### config.mk
export PLATFORM = ihp-sg13g2
export DESIGN_NAME = uart_byte_tx
export DESIGN_NICKNAME = d
export VERILOG_FILES = /design/src/rtl/uart_pkg.sv /design/src/rtl/uart_bit_timer.sv /design/src/rtl/uart_byte_tx.sv
export SDC_FILE = /design/constraint.sdc
export NUM_CORES = 1
export LEC_CHECK = 0
export BUFFER_PORTS_ARGS = -buffer_cell sg13g2_buf_2
export CORE_MARGIN = 20
export CORE_UTILIZATION = 54
export DETAILED_ROUTE_END_ITERATION = 12
export PLACE_DENSITY = 0.73
export SYNTH_ARGS = -nofsm -noshare
export SYNTH_HDL_FRONTEND = slang
export SYNTH_SLANG_ARGS = --single-unit
### constraint.sdc
create_clock -name clk -period 3 [get_ports clk]
set_input_delay 0.6 -clock clk [delete_from_list [all_inputs] [get_ports clk]]
set_output_delay 0.6 -clock clk [all_outputs]
set_load 0.005 [all_outputs]
### src/rtl/uart_pkg.sv
// uart_pkg: shared UART state encoding and constants for the transmit and receive paths.
package uart_pkg;

    localparam int UART_DATA_BITS            = 8;
    localparam int UART_DEFAULT_CLKS_PER_BIT = 5208;

    typedef enum logic [2:0] {
        IDLE,
        START,
        DATA,
        PARITY,
        STOP
    } uart_state_t;

endpackage

### src/rtl/uart_bit_timer.sv
// uart_bit_timer: counts 0..CLKS_PER_BIT-1 and flags the terminal count; restarts on clr.
module uart_bit_timer
    import uart_pkg::*;
#(
    parameter int CLKS_PER_BIT = UART_DEFAULT_CLKS_PER_BIT
) (
    input  logic clk,
    input  logic res,
    input  logic clr,
    output logic bit_end
);

    localparam int W = $clog2(CLKS_PER_BIT);

    logic [W-1:0] cnt_q, cnt_d;

    always_comb begin
        bit_end = cnt_q == W'(CLKS_PER_BIT - 1);
        cnt_d   = (clr || bit_end) ? '0 : cnt_q + 1'b1;
    end

    always_ff @(posedge clk) begin
        if (res) cnt_q <= '0;
        else     cnt_q <= cnt_d;
    end

endmodule

### src/rtl/uart_byte_tx.sv
// uart_byte_tx: valid/ready byte in, 8N1 LSB-first serial out on a registered idle-high line.
// Define UART_TX_PARITY_EN to add an even-parity bit after the data bits.
module uart_byte_tx
    import uart_pkg::*;
#(
    parameter int CLKS_PER_BIT = UART_DEFAULT_CLKS_PER_BIT,
    parameter int STOP_BITS    = 1
) (
    input  logic       clk,
    input  logic       res,
    input  logic [7:0] tx_data,
    input  logic       tx_valid,
    output logic       tx_ready,
    output logic       uart_txd,
    output logic       tx_busy,
    output logic       tx_done
);

    localparam logic [2:0] LAST_BIT  = 3'(UART_DATA_BITS - 1);
    localparam logic [2:0] LAST_STOP = 3'(STOP_BITS - 1);

    uart_state_t state_q, state_d;
    logic [7:0]  shift_q, shift_d;
    logic [2:0]  idx_q, idx_d;
    logic        txd_q, txd_d;
    logic        accept, bit_end;
`ifdef UART_TX_PARITY_EN
    logic        par_q;
`endif

    uart_bit_timer #(.CLKS_PER_BIT(CLKS_PER_BIT)) u_timer (
        .clk     (clk),
        .res     (res),
        .clr     (accept),
        .bit_end (bit_end)
    );

    assign tx_ready = state_q == IDLE;
    assign tx_busy  = state_q != IDLE;
    assign uart_txd = txd_q;

    always_comb begin
        accept  = tx_valid && tx_ready;
        state_d = state_q;
        shift_d = shift_q;
        idx_d   = idx_q;
        tx_done = 1'b0;
        case (state_q)
            IDLE: if (accept) begin
                state_d = START;
                shift_d = tx_data;
                idx_d   = '0;
            end
            START: if (bit_end) state_d = DATA;
            DATA: if (bit_end) begin
                shift_d = shift_q >> 1;
                idx_d   = idx_q + 3'd1;
                if (idx_q == LAST_BIT) begin
`ifdef UART_TX_PARITY_EN
                    state_d = PARITY;
`else
                    state_d = STOP;
`endif
                end
            end
`ifdef UART_TX_PARITY_EN
            PARITY: if (bit_end) state_d = STOP;
`endif
            // idx_q wrapped to 0 leaving DATA, so it now counts stop bits
            STOP: if (bit_end) begin
                idx_d = idx_q + 3'd1;
                if (idx_q == LAST_STOP) begin
                    idx_d   = '0;
                    state_d = IDLE;
                    tx_done = !res;
                end
            end
            default: state_d = IDLE;
        endcase
        // line is registered, so it follows the state being entered
`ifdef UART_TX_PARITY_EN
        txd_d = state_d == START  ? 1'b0 :
                state_d == DATA   ? shift_d[0] :
                state_d == PARITY ? par_q : 1'b1;
`else
        txd_d = state_d == START ? 1'b0 :
                state_d == DATA  ? shift_d[0] : 1'b1;
`endif
    end

    always_ff @(posedge clk) begin
        if (res) begin
            state_q <= IDLE;
            shift_q <= '0;
            idx_q   <= '0;
            txd_q   <= 1'b1;
        end else begin
            state_q <= state_d;
            shift_q <= shift_d;
            idx_q   <= idx_d;
            txd_q   <= txd_d;
        end
    end

`ifdef UART_TX_PARITY_EN
    always_ff @(posedge clk) begin
        if (res)         par_q <= 1'b0;
        else if (accept) par_q <= ^tx_data;
    end
`endif

endmodule

==> results.md, run 1 <==
- The flow ran to the end, and the final reports show no timing, DRC or antenna violations.
- The share of total power consumed by net switching is between 10% and 20%.
- The number of cells traversed by the worst register-to-register path is 7.
- The leakage power figure is 101 nW.
- The number of failing hold endpoints at the final stage is 0.
- The logic depth of the worst setup path including buffers is 5.
- In this run the power density over the cells is around 220 nW/um2.
- Across the run, the number of max-cap violations was 0.
- Among all stages on the critical path, the largest delay is contributed by sg13g2_dfrbpq_1.
- The top-level I/O count is 15.
- The worst setup slack after placement is ~1.3 ns.
- The area added between synthesis and finish is 14.0%.
- The startpoint kind of the worst setup timing path is a flop.
- The width of the die is around 110 um.
- The count of antenna diodes in the layout is 0.
- The final hold slack is roughly 0.32 ns.
- The warning count from the yosys run is 1.
- The setup clock skew after layout is roughly 0.011 ns.
- The die is ~110 um tall.
- The routed layout has around 1200 vias.
- The critical path is of the reg2out type.
- The number of buffers between clock root and the deepest sink is 2.
- The peak ir drop on the vdd network is around 4100 uV.
- Once the floorplan was initialized, standard cells occupied between 50% and 60% of the core.
- The first detailed-routing pass took 4 iterations.
- The number of nets with antenna violations after routing is 0.
- Summing all non-filler instances in the final layout gives an area of between 2000 and 3000 um2.
- The clock sink count is 28.
- In the routed design, unresolved DRC markers number 0.
- In this design, the stage delay of the slowest critical-path cell is around 0.24 ns.
- At the worst endpoint, the arrival time is approximately 1.3 ns.
- After floorplanning, the core was divided into 17 placement rows.
- Of the available clock period, the critical path in the final layout requires between 60% and 70%.
- The overall overflow remaining after global route is 0.
- The commonest cells after synthesis are sg13g2_dfrbpq_1, sg13g2_nor2_1, sg13g2_nand3_1.
- In this run the mean area of a mapped cell was between 15 and 20 um2.
- The maximum number of pins on one net before global-route repair is 9.
- The core region area is about 4400 um2.
- In this run, the clock network consumes between 10% and 20% of the power.
- The category of cells accounting for the largest share of critical-path delay is simple AND/OR/NAND/NOR gates.
- The placed cell area is a little under 3000 um2.
- The number of pins exceeding their max-slew limit in the final report was 0.
- The finished layout holds approximately 200 standard cells, fillers aside.
- In this run, the combinational gates consume between 5 and 6% of the power.
- The largest area contributor in the synthesized netlist is sg13g2_dfrbpq_1.
- The wire length of the first global-routing pass is 7.14 mm.
- STA classifies the critical path endpoint as a primary output.
- The total of buffers placed on input and output ports is 14.
- The number of gates resized after CTS was 0.
- In this run the clock root is driven by a sg13g2_buf_2.
- The number of post-CTS setup repair buffers is 0.
- Setup repair after global routing left no endpoint under its margin.
- The class of the tightest hold or removal check is reg2reg.
- The count of placed standard cells including taps is around 200.
- The commonest register cell after synthesis is sg13g2_dfrbpq_1.
- The relative max-transition margin is approximately 84%.
- The via count of the first global-routing pass is about 1200.
- The maximum fanout along the worst path is 5.
- The number of well-tap cells placed is 0.
- Across all setup checks in the final design, the least slack found is 1.07 ns.
- The routed wire length is approximately 4.2 mm.
- The launch point of the worst path is u_timer.cnt_q[0]$_SDFF_PP0_.
- The clock period could shrink to between 1.5 and 2 ns.
- The overall track demand over capacity in global routing is around 5.2%.
- The achievable clock frequency is between 500 and 600 MHz.
- The critical register-to-register path endpoint is uart_txd$_SDFF_PP1_.
- Summed over all failing endpoints, the final setup total negative slack is 0 ns.
- The cell count after synthesis is approximately 160.
- The die covers 12000 um2.
- At the pin with the least slew margin, the transition time is 0.394 ns.
- The count of hold buffers inserted by post-cts repair is 0.
- The CTS buffer count is 5.
- The via density per instance is between 5 and 6.
- After synthesis, the cell types taking the most area are sg13g2_dfrbpq_1, sg13g2_nand3_1, sg13g2_nor2_1.
- The TritonCTS clock tree is done.
- The register area share after synthesis is between 50% and 60%.
- The net count of the finished layout is between 200 and 250.
- The worst setup path endpoint is tx_done.
- After synthesis, the largest area contributor takes up 52.4% of total cell area.
- In this run, synthesis produced a sequential element count of 28.
- Setup violations remaining at the end of the flow were counted as 0.
- The worst register-to-register path has a setup slack of approximately 1.5 ns.
- The H-tree depth is 2.
- The number of design-rule violations left by the first detailed-router iteration is 62.
- In this run the power spent charging and discharging nets is ~0.097 mW.
- In the post-synthesis netlist, the cell with the most instances is sg13g2_dfrbpq_1.
- Data on the critical path is required at its endpoint by about 2.4 ns.
- The number of antenna violations at the first check in global routing is 0.
- Dividing the detail-routed wire length by the instance count gives between 20 and 25 um.
- The part of the total power dissipated in sequential elements is 78.6%.
- The number of different library cells in the post-synthesis netlist is 26.
- The length of routed Metal3 wiring is 1.81 mm.
- Clock-pin slew was measured on the worst setup and hold paths at about 0.080 ns.
- After synthesis the cells add up to about 2600 um2.
- The final weighted congestion in routability-driven placement is around 0.47.
- The number of buffers and inverters on the critical path is 1.
- The cell-internal power is 0.558 mW.
- For the worst-skew pair, the clock arrives at the later sink with an insertion delay of between 0.2 and 0.25 ns.
- The beginning of the worst register-to-register path is state_q[2]$_SDFF_PP0_.
- Traced cell by cell, the critical path runs through nand4_1 -> nor4_2 -> nand2_1 -> nor4_1 -> buf_2.
- The Metal4 routed wirelength is between 40 and 50 um.
- The wire-length estimate of the detail-placed layout is 3.27 mm.
- The max-fanout violation count is 0.
- In the final routing, the length of wire on Metal2 measures between 2 and 2.5 mm.
- The fraction of layout cells with a size suffix above 1 is around a tenth.
[placed cells by master, fill, tap and decap left out]
master | netlist | layout
sg13g2_xor2_1 | 8 | 8
sg13g2_dfrbpq_1 | 28 | 28
sg13g2_a21oi_1 | 13 | 13
sg13g2_a22oi_1 | 7 | 7
sg13g2_nor2_1 | 19 | 19
sg13g2_and4_1 | 1 | 1
sg13g2_o21ai_1 | 3 | 3
sg13g2_buf_2 | 1 | 19
sg13g2_nor2b_1 | 2 | 2
sg13g2_nand2_1 | 8 | 8
sg13g2_nor4_1 | 2 | 2
sg13g2_nor4_2 | 1 | 1
sg13g2_and2_1 | 3 | 3
sg13g2_or3_1 | 1 | 1
sg13g2_buf_1 | 4 | 5
sg13g2_or4_2 | 1 | 1
sg13g2_a21o_1 | 6 | 6
sg13g2_tiehi | 1 | 28
sg13g2_inv_1 | 7 | 7
sg13g2_or2_1 | 2 | 2
sg13g2_a221oi_1 | 3 | 3
sg13g2_nand4_1 | 8 | 8
sg13g2_nor3_1 | 6 | 6
sg13g2_nand3_1 | 16 | 16
sg13g2_xnor2_1 | 4 | 4
sg13g2_nand3b_1 | 1 | 1
[per-stage QoR]
stage / total power [mW] / util, %
4_1_cts: 0.660 / 67.2
3_5_place_dp: 0.561 / 66.1
5_1_grt: 0.678 / 67.2
6_report: 0.655 / 67.2
2_1_floorplan: 0.547 / -
3_3_place_gp: 0.559 / 66.1
[worst register-to-register path: cells and delay by family, from the launching register on]
family / cells / stage delay, ns
flip-flops: 1 / 0.25
buffers and inverters: 2 / 0.36
AND/OR/NAND/NOR: 3 / 0.48
AO/OA/AOI/OAI: 2 / 0.29
[flip-flops by register name, indices dropped and copies added (netlist names)]
| signal | flops |
|---|---|
| u_timer.cnt_q | 13 |
| shift_q | 8 |
| idx_q | 3 |
| state_q | 3 |
| uart_txd | 1 |
[cells by family (layout without fill, tap and decap cells)]
logic type / Yosys count / after routing / synth area share, %
XOR/XNOR: 12 / 12 / 6.66
flip-flops: 28 / 28 / 52.4
AO/OA/AOI/OAI: 32 / 32 / 13.0
other: 1 / 28 / 0.277
buffers and inverters: 12 / 31 / 2.91
AND/OR/NAND/NOR: 71 / 71 / 24.7
[power by group through the flow]
| stage | logic, mW | clock network [mW] | registers (mW) |
|---|---|---|---|
| floorplan | 0.0223 | 0 | 0.525 |
| global placement | 0.0338 | 0 | 0.525 |
| detailed placement | 0.0351 | 0 | 0.526 |
| CTS | 0.0353 | 0.111 | 0.514 |
| global route | 0.0407 | 0.123 | 0.514 |
| finish | 0.0356 | 0.105 | 0.515 |
[metal layers]
metal / part of all wire, % / GRT usage, %
Metal2: 56 / 13.8
Metal3: 43 / 7.80
Metal4: 1.0 / 0
Metal5: 0 / 0
[final cells by class]
cell class | instances | area, um2
clock buffers | 5 | 45.4
fillers | 224 | 1460
inverters | 7 | 38.1
multi-input cells | 115 | 1160
flip-flops and latches | 28 | 1370
tie cells | 28 | 203
repair buffers | 19 | 163
[how the worst min path moves through the flow]
stage,start,endpoint,depth (start not counted)
floorplan,shift_q[1]$_SDFFE_PP0P_,shift_q[1]$_SDFFE_PP0P_,2
global placement,shift_q[5]$_SDFFE_PP0P_,shift_q[5]$_SDFFE_PP0P_,2
detailed placement,shift_q[1]$_SDFFE_PP0P_,shift_q[1]$_SDFFE_PP0P_,2
CTS,shift_q[5]$_SDFFE_PP0P_,shift_q[5]$_SDFFE_PP0P_,2
global route,shift_q[2]$_SDFFE_PP0P_,shift_q[2]$_SDFFE_PP0P_,2
finish,shift_q[1]$_SDFFE_PP0P_,shift_q[1]$_SDFFE_PP0P_,2
Power figures use the tool's default switching activity.
==> run 2: changes to the inputs <==
- ABC_AREA: default -> 1
- CORE_UTILIZATION: 54 -> 52
- PLACE_DENSITY: 0.73 -> 0.74
- clock period: 3 -> 1.62 ns (I/O delays scaled with it)
==> run 2 against run 1 <==
- combinational power rose by 110%
- critical path depth rose by 1
- flip-flop and latch count did not move
- clock power rose by 83%
- highest routed layer unchanged
- area after synthesis fell by 5.4%
==> results.md, run 2 <==
- The run finished with clean final reports.
- The largest area contributor in the synthesized netlist is sg13g2_dfrbpq_1.
- The placed wire-length estimate after detailed placement came to 3.01 mm (-7.8%).
- The clock latency on the worst-skew pair is 0.21 ns (about the same).
- The number of well-tap cells placed is 0 (unchanged).
- The area added between synthesis and finish is 15.7%.
- The maximum fanout along the worst path is 5 (unchanged).
- The max-fanout violation count is 0 (unchanged).
- The largest registers in the layout are u_timer.cnt_q: 13 flops, shift_q: 8 flops.
- The final period utilization is between 90% and 100%.
- The wire length of the first global-routing pass is 6.32 mm (-11%).
- The slew at the pin closest to its max-slew limit came to 0.324 ns (-0.0706 ns).
- The achievable clock frequency is about 670 MHz.
- The core region area is 4410 um2 (-0.69%).
- Sorting the synthesized cells by how often they occur yields sg13g2_dfrbpq_1, sg13g2_nor2_1, sg13g2_inv_1.
- The count of hold buffers inserted by post-cts repair is 0 (unchanged).
- The register area share after synthesis is 55.4% (+3.0 points).
- The cell-internal power is 1.04 mW (+87%).
- The final weighted congestion in routability-driven placement is 0.515 (+8.8%).
- The placed cell area is 2800 um2 (-4.6%).
- The number of failing hold endpoints at the final stage is 0 (unchanged).
- The total power per unit cell area was 428 nW/um2 (+95%).
- In this run the critical register-to-register path is launched from u_timer.cnt_q[0]$_SDFF_PP0_.
- The maximum number of pins on one net before global-route repair is 9 (unchanged).
- STA classifies the critical path endpoint as a primary output.
- The number of pins exceeding their max-slew limit in the final report came to 0 (unchanged).
- The floorplan row count is 17 (unchanged).
- The overall die area is 11900 um2 (-1.1%).
- In this run the clock root is driven by a sg13g2_buf_2.
- The part of the power in the clock network is 15.7% (-0.3 points).
- The number of violations of the max-capacitance limit came to 0 (unchanged).
- The per-instance average area after synthesis is 15.6 um2 (-7.2%).
- The number of different library cells in the post-synthesis netlist is 24 (-7.7%).
- The switching power summed over all nets is 0.185 mW (+91%).
- The H-tree depth is 2 (unchanged).
- The relative max-transition margin was 87.1% (+2.8 points).
- The leakage power figure is 109 nW (+7.6%).
- The setup clock skew after layout came to 0.00815 ns (-0.00254 ns).
- The number of buffers between clock root and the deepest sink was 2 (unchanged).
- The top-level I/O count was 15 (unchanged).
- The final hold slack is 0.261 ns (-0.0568 ns).
- The warning count from the yosys run came to 1 (unchanged).
- The number of design-rule violations left by the first detailed-router iteration is 45 (-27%).
- The overall track demand over capacity in global routing is 4.73% (-0.48 points).
- The register with the most flip-flops is u_timer.cnt_q.
- The proportion of power drawn by combinational gates is 6.1% (+0.7 points).
- The starting utilization of the core area is 56.1% (-2.8 points).
- The post-route cell area is 2860 um2 (-4.0%).
- The via count of the first global-routing pass is 1129 (-7.3%).
- The number of antenna violations at the first check in global routing is 0 (unchanged).
- The count of antenna diodes in the layout is 0 (unchanged).
- The library cells used most frequently in the layout, excluding fill and tap cells, are sg13g2_dfrbpq_1, sg13g2_tiehi, sg13g2_nor2_1.
- TritonCTS built the clock tree.
- The peak ir drop on the vdd network came to 2600 uV (-37%).
- The die span in y is 109 um (-0.57%).
- The number of nets with antenna violations after routing is 0 (unchanged).
- The total of buffers placed on input and output ports is 14 (unchanged).
- The total of endpoints with negative setup slack in the final report is 0 (unchanged).
- The fill cell instance count of the final layout is 221 (-1.3%).
- The flip-flop count of the largest register after layout is 13 (unchanged).
- The startpoint identified for the worst hold timing path is res.
- The part of the total power dissipated in sequential elements is 78.3% (-0.3 points).
- Subtracting the final worst setup slack from the clock period gives about 1.5 ns.
- The overall overflow remaining after global route is 0 (unchanged).
- The smallest setup slack after layout is 0.134 ns (-0.933 ns).
- The worst setup slack after placement is 0.269 ns (-1.04 ns).
- The required time of the worst setup path is 1.30 ns (-1.10 ns).
- The startpoint kind of the worst setup timing path is a flop.
- The CTS buffer count is 5 (unchanged).
- Setup repair after global routing left no endpoint under its margin.
- The clock transition at the register clock pins on the worst setup and hold paths after CTS is 0.08 ns (about the same).
- The total number of nets in the final design is 220 (+2.3%).
- The share of total power consumed by net switching is 15.1% (+0.27 points).
- The data arrival time of the critical path came to 1.16 ns (-0.17 ns).
- The worst hold path belongs to the class in2reg.
- The launch point of the worst path is u_timer.cnt_q[0]$_SDFF_PP0_.
- The final total negative setup slack is 0 ns (unchanged).
- The width of the die is 109 um (-0.57%).
- The mapped cell area is 2470 um2 (-5.4%).
- By area the synthesized netlist is led by sg13g2_dfrbpq_1, sg13g2_nor2_1, sg13g2_nor3_1.
- The routed wire length is 3.79 mm (-10%).
- The commonest register cell after synthesis is sg13g2_dfrbpq_1.
- The startpoint-to-endpoint class of the critical path is reg2out.
- The routed length per instance is 18.3 um (-12%).
- The most common cell in the synthesized netlist is sg13g2_dfrbpq_1.
- The area share of the largest cell type after synthesis is 55.4% (+3.0 points).
- The final core area utilization is 64.9% (-2.2 points).
- The number of search-and-repair iterations in the first detailed-routing pass came to 4 (unchanged).
- The post-route DRC violation count came to 0 (unchanged).
- The total via count after detailed routing was 1145 (-3.2%).
- The clock sink count came to 28 (unchanged).
- The fraction of layout cells with a size suffix above 1 is 13.5% (+3.1 points).
- The register bit total from synthesis was 28 (unchanged).
- The via density per instance was 5.53 (-5.6%).
- The cell count after synthesis was 159 (+1.9%).
[run 2: cell types whose count changed after synthesis, moves of 5 or more]
cell and change:
sg13g2_inv_1 +13, sg13g2_nand3_1 -11, sg13g2_nand2_1 +8, sg13g2_nor3_1 +8, sg13g2_xor2_1 -8, sg13g2_a21o_1 -5, sg13g2_o21ai_1 +5
[run 2: final timing paths]
check                                end  slack [ns]  depth (start not counted)
max                              tx_done        0.13                          6
min                state_q[1]$_SDFF_PP0_        0.26                          2
max reg2reg          uart_txd$_SDFF_PP1_        0.25                          9
min reg2reg  u_timer.cnt_q[0]$_SDFF_PP0_        0.31                          1
[run 2: kinds of logic after synthesis]
kind of cell	share of synthesized area (%)
AOI/OAI and AO/OA	11.0
buffers and inverters	5.35
DFF	55.4
other	0.293
and+or+nand+nor	27.9
[run 2: power groups by stage]
stage | logic [mW] | registers [mW] | clock network [mW]
CTS | 0.0724 | 0.959 | 0.201
detailed placement | 0.0716 | 0.980 | 0
global placement | 0.0687 | 0.978 | 0
finish | 0.0744 | 0.960 | 0.192
global route | 0.0828 | 0.959 | 0.220
floorplan | 0.0476 | 0.977 | 0
[run 2: what timing repair did]
| item | in CTS | in global routing |
|---|---|---|
| setup buffers | 0 | 1 |
| endpoints found under the hold margin | 0 | 0 |
| setup endpoints to repair | 0 | 1 |
| resized for setup | 0 | 1 |
[run 2: stage by stage]
step                total power, mW  instances
floorplan                      1.02        186
global placement               1.05        201
detailed placement             1.05        201
CTS                            1.23        206
global route                   1.26        207
finish                         1.23        207
[run 2: final cells by class]
class | count | area (um2) | area share (%)
clock buffers | 5 | 45.4 | 1.58
inverters | 20 | 109 | 3.80
multi-input cells | 107 | 971 | 33.9
flip-flops and latches | 28 | 1370 | 47.9
tie cells | 28 | 203 | 7.10
repair buffers | 19 | 163 | 5.70
[run 2: layer usage]
layer,wire length (um),vias up,GRT usage (%)
Metal1,-,620,-
Metal2,2090,498,12.1
Metal3,1590,27,7.41
Metal4,102,0,0
Metal5,0,-,0
[run 2: worst max-delay path, stage by stage (launching register included)]
cell and delay [ns]:
sg13g2_dfrbpq_1 0.23, sg13g2_nand3_1 0.18, sg13g2_nor2_1 0.12, sg13g2_nand2_2 0.11, sg13g2_nor3_2 0.11, sg13g2_nor2b_1 0.12
sg13g2_buf_2 0.09
==> run 3: changes to the inputs <==
- CORE_UTILIZATION: 52 -> 54
- PLACE_DENSITY: 0.74 -> 0.73
- clock period: 1.62 -> 1.8 ns (I/O delays scaled with it)
==> run 3 against run 2 <==
- power decreased by 10%
- clock skew decreased by 0.0033 ns
- register-to-register slack improved by 0.12 ns
- worst hold slack improved by 0.051 ns
- via count decreased by 3.3%
- clock power decreased by 10%
- design area decreased by 0.51%
- sequential share of layout area increased by 0.24 points
- global-route usage increased by 0.24 points
- wire length increased by 1.3%
- largest power group unchanged
==> results.md, run 3 (synthesis gave the netlist of run 2 again) <==
- The H-tree depth is 2 (unchanged).
- The overall overflow remaining after global route is 0 (unchanged).
- The relative max-transition margin is 86.6% (-0.45 points).
- Derived from the worst setup path, the maximum achievable clock frequency is 634 MHz.
- The startpoint-to-endpoint class of the critical path is reg2out.
- The number of violations of the max-capacitance limit is 0 (unchanged).
- The total of endpoints with negative setup slack in the final report is 0 (unchanged).
- The CTS buffer count is 5 (unchanged).
- The number of buffers between clock root and the deepest sink was 2 (unchanged).
- The via count of the first global-routing pass is 1111 (-1.6%).
- The part of the power in the clock network is 15.6% (about the same).
- The length of routed wiring on Metal2 is 2.21 mm (+5.5%).
- The maximum fanout along the worst path was 5 (unchanged).
- The area added between synthesis and finish is 15.1%.
- The count of antenna diodes in the layout is 0 (unchanged).
- The final weighted congestion in routability-driven placement was 0.487 (-5.4%).
- The routed length per instance came to 18.6 um (+1.8%).
- In the layout the commonest cells are sg13g2_dfrbpq_1, sg13g2_tiehi, sg13g2_nor2_1.
- The total power per unit cell area is 387 nW/um2 (-9.7%).
- The largest registers in the layout are u_timer.cnt_q: 13 flops, shift_q: 8 flops.
- The die span in y is 108 um (-1.2%).
- The core region area is 4320 um2 (-2.1%).
- The buffer and inverter count on the worst path was 1 (unchanged).
- The share of total power consumed by net switching was 15.0% (-0.14 points).
- The sequential cell area in the final layout came to 1370 um2 (unchanged).
- The placed cell area was 2800 um2 (unchanged).
- The total via count after detailed routing is 1107 (-3.3%).
- The number of nets with antenna violations after routing is 0 (unchanged).
- The number of antenna violations at the first check in global routing came to 0 (unchanged).
- The proportion of power drawn by combinational gates is 6.0% (about the same).
- The number of design-rule violations left by the first detailed-router iteration is 46 (+2.2%).
- Broken down by cell family, the worst path's largest delay share belongs to simple AND/OR/NAND/NOR gates.
- The routed wire length came to 3.84 mm (+1.3%).
- The final period utilization is ~88%.
- The total design power was 1.10 mW (-10%).
- The length of routed Metal3 wiring is 1.58 mm (-0.94%).
- The total of buffers placed on input and output ports is 14 (unchanged).
- The class of the tightest hold or removal check is in2reg.
- The cell-internal power is 0.937 mW (-10%).
- Walking the worst path, the cells encountered are nand3_1 -> nor2_1 -> nand2_2 -> nor3_1 -> nor2b_1 -> buf_2.
- The number of failing hold endpoints at the final stage was 0 (unchanged).
- The number of post-CTS setup repair buffers is 0 (unchanged).
- The fraction of layout cells with a size suffix above 1 is 13.1% (-0.42 points).
- The post-route DRC violation count is 0 (unchanged).
- The required time of the worst setup path is 1.44 ns (+0.14 ns).
- The overall die area is 11600 um2 (-2.3%).
- The total number of nets in the final design is 219 (-0.45%).
- The TritonCTS clock tree is done.
- The number of pins exceeding their max-slew limit in the final report is 0 (unchanged).
- The final cell count without fillers is 206 (-0.48%).
- The floorplan row count is 17 (unchanged).
- The data arrival time of the critical path is 1.22 ns (+0.06 ns).
- The count of instances resized after the clock tree is built is 0 (unchanged).
- The startpoint kind of the worst setup timing path is a flop.
- The smallest setup slack after layout is 0.222 ns (+0.0882 ns).
- The count of placed standard cells including taps is 201 (unchanged).
- The switching power summed over all nets came to 0.165 mW (-11%).
- The flip-flop count of the largest register after layout was 13 (unchanged).
- The post-route cell area is 2850 um2 (-0.51%).
- Setup repair after global routing left no endpoint under its margin.
- The top-level I/O count came to 15 (unchanged).
- The width of the die is 108 um (-1.2%).
- The via density per instance is 5.37 (-2.8%).
- The clock transition at the register clock pins on the worst setup and hold paths after CTS is 0.08 ns (about the same).
- The part of the total power dissipated in sequential elements is 78.4% (about the same).
- The placed wire-length estimate after detailed placement was 3.06 mm (+1.5%).
- The clock period minus final worst setup slack is about 1.6 ns.
- The peak ir drop on the vdd network was 3780 uV (+45%).
- The worst setup slack after placement is 0.421 ns (+0.152 ns).
- The number of search-and-repair iterations in the first detailed-routing pass is 4 (unchanged).
- The wire length of the first global-routing pass is 6.22 mm (-1.6%).
- The run finished with clean final reports.
- The overall track demand over capacity in global routing is 4.97% (+0.24 points).
- The number of well-tap cells placed is 0 (unchanged).
- The starting utilization of the core area was 57.3% (+1.2 points).
- The Metal4 routed wirelength was 52 um (-49%).
- The maximum number of pins on one net before global-route repair is 9 (unchanged).
- Ranked by flip-flop count, first place goes to u_timer.cnt_q.
- The count of hold buffers inserted by post-cts repair is 0 (unchanged).
- The fill cell instance count of the final layout is 242 (+9.5%).
- The tree is rooted in a sg13g2_buf_2.
- The combined area of the multi-input logic cells came to 963 um2 (-0.75%).
- The endpoint kind of the worst setup timing path is a primary output.
- The setup clock skew after layout is 0.00480 ns (-0.00334 ns).
- Among all stages on the critical path, the largest delay is contributed by sg13g2_dfrbpq_1.
- The final total negative setup slack is 0 ns (unchanged).
- The clock sink count is 28 (unchanged).
- The clock latency on the worst-skew pair came to 0.21 ns (about the same).
- The slew at the pin closest to its max-slew limit came to 0.335 ns (+0.0114 ns).
- The leakage power figure is 98.0 nW (-10%).
- The max-fanout violation count is 0 (unchanged).
- The delay of the slowest cell on the worst path came to 0.23 ns (about the same).
## run 3: cell types whose count changed in the layout (fill, tap and decap cells not counted), sizes merged
cell  before  now
buf       24   23
## run 3: routing by layer
metal	global-route usage (%)	vias up	part of all wire, %
Metal1	-	617	-
Metal2	12.8	478	58
Metal3	7.71	12	41
Metal4	0	0	1.4
Metal5	0	-	0
## run 3: layout make-up
type	count	area share, %
tie cells	28	7.13
multi-input cells	107	33.8
clock buffers	5	1.59
repair buffers	18	5.48
flip-flops and latches	28	48.2
inverters	20	3.82
## run 3: power by group through the flow
| stage | combinational (mW) | sequential [mW] | clock (mW) |
|---|---|---|---|
| global route | 0.0737 | 0.862 | 0.201 |
| detailed placement | 0.0648 | 0.881 | 0 |
| finish | 0.0657 | 0.864 | 0.172 |
| global placement | 0.0623 | 0.880 | 0 |
| CTS | 0.0648 | 0.863 | 0.181 |
| floorplan | 0.0429 | 0.879 | 0 |
## run 3: final timing paths
kind                               start                           end  slack [ns]  depth (start not counted)
min reg2reg  u_timer.cnt_q[0]$_SDFF_PP0_   u_timer.cnt_q[0]$_SDFF_PP0_        0.32                          1
max          u_timer.cnt_q[0]$_SDFF_PP0_                       tx_done        0.22                          6
min                                  res         state_q[0]$_SDFF_PP0_        0.31                          2
max reg2reg  u_timer.cnt_q[0]$_SDFF_PP0_  u_timer.cnt_q[12]$_SDFF_PP0_        0.37                          7
## run 3: through the flow
step / utilization (%) / hold WS (ns)
2_1_floorplan: - / 0.260
3_3_place_gp: 64.9 / 0.273
3_5_place_dp: 64.9 / 0.287
4_1_cts: 66.0 / 0.298
5_1_grt: 66.0 / 0.290
6_report: 66.0 / 0.312
